## src/rtl/bsg_thermometer_credit_counter_pkg.sv

```systemverilog
// Shared types for the thermometer credit counter.
package bsg_thermometer_credit_counter_pkg;

  // Sticky error flags, cleared only by reset.
  typedef struct packed {
    logic ovf;   // a return pushed the count past capacity
    logic unf;   // a take arrived with no credit held
  } err_flags_t;

endpackage

```

## src/rtl/bsg_thermometer_credit_counter_count.sv

```systemverilog
// Population count of a thermometer code; purely combinational.
module bsg_thermometer_count #(
  parameter int width_p = 8
) (
  input  logic [width_p-1:0]           therm,
  output logic [$clog2(width_p+1)-1:0] count
);

  localparam int cnt_w = $clog2(width_p + 1);

  // Sum the set bits; the input is 0*1* so this equals the position of the top one plus one.
  always_comb begin
    // NOTE: give every always_comb output a value before any branch or loop, otherwise a latch is inferred.
    count = '0;
    for (int i = 0; i < width_p; i++) begin
      count = count + cnt_w'(therm[i]);
    end
  end

endmodule

```

## src/rtl/bsg_thermometer_credit_counter.sv

```systemverilog
// Credit counter kept as a thermometer code: one take and up to max_step_p returns per cycle.
module bsg_thermometer_credit_counter
  import bsg_thermometer_credit_counter_pkg::*;
#(
  // Capacity; sized by the instantiating design.
  parameter int width_p        = 8,
  parameter int max_step_p     = 1,
  parameter int init_credits_p = width_p
) (
  input  logic                            clk_i,
  input  logic                            reset_i,
  input  logic [$clog2(max_step_p+1)-1:0] ret_cnt_i,
  input  logic                            take_i,
  output logic [width_p-1:0]              therm_o,
  output logic [$clog2(width_p+1)-1:0]    count_o,
  output logic                            avail_o,
  output logic                            full_o,
  output logic                            overflow_o,
  output logic                            underflow_o
);

  localparam logic [width_p-1:0] all_ones   = '1;
  localparam logic [width_p-1:0] init_therm = ~(all_ones << init_credits_p);

  if (max_step_p < 1 || max_step_p > width_p) begin : g_bad_step
    $error("max_step_p must be in 1..width_p");
  end
  if (init_credits_p < 0 || init_credits_p > width_p) begin : g_bad_init
    $error("init_credits_p must be in 0..width_p");
  end

  logic [width_p-1:0] therm_r;
  logic [width_p-1:0] therm_mid;
  logic [width_p-1:0] therm_n;
  logic               take_ok;
  logic               ovf_n;
  err_flags_t         err_r;

  // Take step: a legal take shifts one credit out of the bottom of the code.
  always_comb begin
    take_ok   = take_i & therm_r[0];
    therm_mid = take_ok ? (therm_r >> 1) : therm_r;
  end

  // Return step: one mux leg per legal shift amount; ones fill in from the bottom.
  // A one in bit width_p-k of the intermediate code is about to be shifted out, i.e. overflow.
  always_comb begin
    therm_n = therm_mid;
    ovf_n   = 1'b0;
    for (int k = 1; k <= max_step_p; k++) begin
      if (int'(ret_cnt_i) == k) begin
        therm_n = (therm_mid << k) | ~(all_ones << k);
        ovf_n   = therm_mid[width_p-k];
      end
    end
  end

  // Credit register and set-only sticky flags; reset wins over any traffic that cycle.
  always_ff @(posedge clk_i) begin
    // NOTE: state registers use non-blocking assignments so every flop samples pre-edge values.
    if (reset_i) begin
      therm_r <= init_therm;
      err_r   <= '0;
    end else begin
      therm_r <= therm_n;
      if (ovf_n)                err_r.ovf <= 1'b1;
      if (take_i && !therm_r[0]) err_r.unf <= 1'b1;
    end
  end

`ifndef SYNTHESIS
  // Returning more than max_step_p credits in one cycle is a protocol error upstream.
  always_ff @(posedge clk_i) begin
    if (!reset_i) begin
      assert (int'(ret_cnt_i) <= max_step_p)
        else $error("ret_cnt_i=%0d exceeds max_step_p=%0d", ret_cnt_i, max_step_p);
    end
  end
`endif

  bsg_thermometer_count #(.width_p(width_p)) u_count (
    .therm (therm_r),
    .count (count_o)
  );

  assign therm_o     = therm_r;
  assign avail_o     = therm_r[0];
  assign full_o      = therm_r[width_p-1];
  assign overflow_o  = err_r.ovf;
  assign underflow_o = err_r.unf;

endmodule

```

## config.mk

```make
export PLATFORM = asap7
export DESIGN_NAME = bsg_thermometer_credit_counter
export DESIGN_NICKNAME = d
export VERILOG_FILES = /design/src/rtl/bsg_thermometer_credit_counter_pkg.sv /design/src/rtl/bsg_thermometer_credit_counter_count.sv /design/src/rtl/bsg_thermometer_credit_counter.sv
export SDC_FILE = /design/constraint.sdc
export NUM_CORES = 1
export LEC_CHECK = 0
export BUFFER_PORTS_ARGS = -buffer_cell BUFx2_ASAP7_75t_R
export CORE_MARGIN = 3
export CORE_UTILIZATION = 45
export CORNER = WC
export CTS_BUF_LIST = BUFx8_ASAP7_75t_R
export CTS_CLUSTER_SIZE = 40
export DETAILED_ROUTE_END_ITERATION = 10
export PLACE_DENSITY = 0.71
export SLEW_MARGIN = 25
export SYNTH_ARGS = -nofsm -noshare
export SYNTH_HDL_FRONTEND = slang
export SYNTH_SLANG_ARGS = --single-unit
```

## constraint.sdc

```tcl
# times in ps, capacitances in fF
create_clock -name clk_i -period 1890 [get_ports clk_i]
set_input_delay 378 -clock clk_i [delete_from_list [all_inputs] [get_ports clk_i]]
set_output_delay 378 -clock clk_i [all_outputs]
set_load 2 [all_outputs]
```

==> results.txt <==
Die width -> 10.4 um
CP max-delay cell -> FAx1
DP Wirelength -> 166 um
Vias in the first global route -> 634
Synth Net Count -> 77
Unrepaired setup endpoints after global routing -> no
Final cycle utilization of the critical path -> 55.6%
Most used cell along the critical path -> FAx1
Worst path cell trace -> XOR2x2 -> FAx1 -> INVx1 -> FAx1 -> FAx1 -> INVx1 -> FAx1 -> XNOR2x2 -> BUFx2
Starting DRT DRC Count -> 57
Seq/Total Area, Yosys -> 33.2%
Worst-path clk slew -> 17 ps
Chip height -> 10.4 um
Arrival time at the worst endpoint -> 672 ps
FILL cells -> 108
Initial Utilization -> 49.5%
YS warnings -> 1
Setup CP Type -> reg2out
Clock Root Buffer -> BUFx8
Hold buffers post-CTS -> 0
Post-CTS Resized -> 0
# H-tree levels -> 1
Max Cap Viol -> 0
Routed len/inst -> 1.60 um
Syn Inst Count -> 69
Worst setup path start -> therm_o[0]
GRT Overall Usage -> 2.23%
Slew @ Worst Pin -> 112 ps
DRT antenna net count -> 0
Setup TNS -> 0 ps
Cell area after synthesis -> 8.78 um^2
Pwr dens -> 1270 nW/um^2
GR Overflow Total -> 0
Pin count of the biggest net entering global routing -> 10
Commonest non-fill, non-tap cell in the layout -> BUFx2
Cell family with most CP delay -> adder cells
Worst skew pair latency -> 59 ps
Core area -> 17.7 um^2
CTS buffer count -> 3
Cells on worst reg2reg path -> 4
Nets -> 98
CTS tree -> done
Area growth from synthesis to layout -> 30.4%
#FFs+latches synth -> 10
Mean Syn Cell Area -> 0.127 um^2
# clock sinks -> 10
Via count -> 630
Sequential cell area -> 2.92 um^2
Max-slew violation count -> 0
Crit path buffers/inverters -> 3
Reg2reg end -> therm_o[4]
Final worst slack -> 840 ps
Worst slack, placed -> 900 ps
Drt drc -> 0
Critical path required time -> 1512 ps
Drt pass-1 iters -> 2
Final setup skew -> 1.49 ps
IO buf count -> 19
CP Capture Type -> output pin
First-pass GRT wire length -> 308 um
Timing-limited maximum frequency -> 952 MHz
Multi-input logic area -> 4.83 um^2
FF-to-FF setup slack -> 1607 ps
Clock buffer depth -> 2
Detail-routed via count per cell -> 5.29
Pleak -> 144 nW
Result of the run -> finished clean
Reg2Reg Launch Point -> therm_o[0]
Die ar. -> 108 um^2
Final setup vio count -> 0
Peak supply drop -> 0.000421 V
Ratio of cells with drive above 1 in the final layout -> 43.8%
Placer Congestion -> 0.473
Max FO, Critical Path -> 7
Final WL -> 190 um
Post-CTS Setup Repair Bufs -> 0
CP startpoint kind -> flop
CP peak stage delay -> 109 ps
Slew margin rel. -> 65.0%
Area post-placement -> 10.7 um^2
Crit path depth -> 9
Hold Fails Final Rpt -> 0
Post-route cell area -> 11.4 um^2
# diodes -> 0
Unique masters post-synth -> 23
Hold crit path type -> reg2reg
Most frequent cells in the layout -> BUFx2 (19), INVx1 (13), DFFHQNx1 (10)
Minimum clock period -> 1050 ps
Core Rows -> 15
IO Pins -> 20
Crit path to -> count_o[2]
[metrics by stage]
step	instances	power [mW]	hold WS (ps)	utilization, %
CTS	119	0.0146	91.0	64.6
detailed placement	115	0.00732	90.6	60.7
global placement	115	0.00730	90.9	60.7
finish	119	0.0145	91.3	64.6
global route	119	0.0148	95.0	64.6
floorplan	69	0.00676	83.4	-
[worst min path at each step]
stage	from	to	slack, ps	cells after the start
4_1_cts	therm_o[6]	therm_o[6]	91	1
2_1_floorplan	therm_o[6]	therm_o[6]	83	1
3_3_place_gp	therm_o[6]	therm_o[6]	91	1
3_5_place_dp	therm_o[6]	therm_o[6]	91	1
5_1_grt	therm_o[6]	therm_o[6]	95	1
6_report	therm_o[6]	therm_o[6]	91	1
[state kept, by name (all words and copies together), names as in the netlist]
name         count
underflow_o      1
therm_o          8
overflow_o       1
[layout make-up]
| type | instances | area share [%] |
|---|---|---|
| clock buffer | 4 | 6.11 |
| timing repair buffer | 19 | 12.1 |
| tap | 30 | 7.64 |
| inverter | 16 | 6.50 |
| multi-input combinational | 40 | 42.2 |
| sequential | 10 | 25.5 |
[metal layers]
layer  wire [um]  share of wire (%)  GRT usage [%]
M5             6                3.2          0.626
M6             0                  0              0
M3            84                 44           3.72
M7             0                  0              0
M2            71                 37           4.65
M4            28                 15           2.01
[power breakdown]
group	switching (mW)	total [mW]	leakage [nW]	internal (mW)
clock	0.00180	0.00740	13.2	0.00558
combinational	0.00100	0.00196	98.6	0.000862
sequential	0.0000602	0.00517	32.0	0.00508
[Yosys cell counts]
master / n / area share (%)
AND2x2: 3 / 3.0
AND3x1: 1 / 1.0
AND4x1: 1 / 1.2
AO21x1: 2 / 2.0
AO21x2: 1 / 1.2
AO22x1: 1 / 1.5
AO32x1: 7 / 9.3
AOI21x1: 5 / 6.6
BUFx2: 2 / 1.7
BUFx6f: 1 / 1.7
DFFHQNx1: 10 / 33
FAx1: 4 / 9.3
INVx1: 13 / 6.5
INVx2: 3 / 2.0
NAND2x1: 2 / 2.0
NOR2x1: 2 / 2.0
OA211x2: 1 / 1.3
OA21x2: 1 / 1.2
OAI21x1: 1 / 1.3
OR2x2: 2 / 2.0
OR3x1: 1 / 1.0
XNOR2x2: 4 / 7.3
XOR2x2: 1 / 1.8
[logic make-up after synthesis]
kind of cell,synth area share (%)
fa+ha+maj,9.30
compound gates,24.4
buf+inv,11.8
simple gates,12.1
xor+xnor,9.14
flops,33.2
Power figures use the tool's default switching activity.
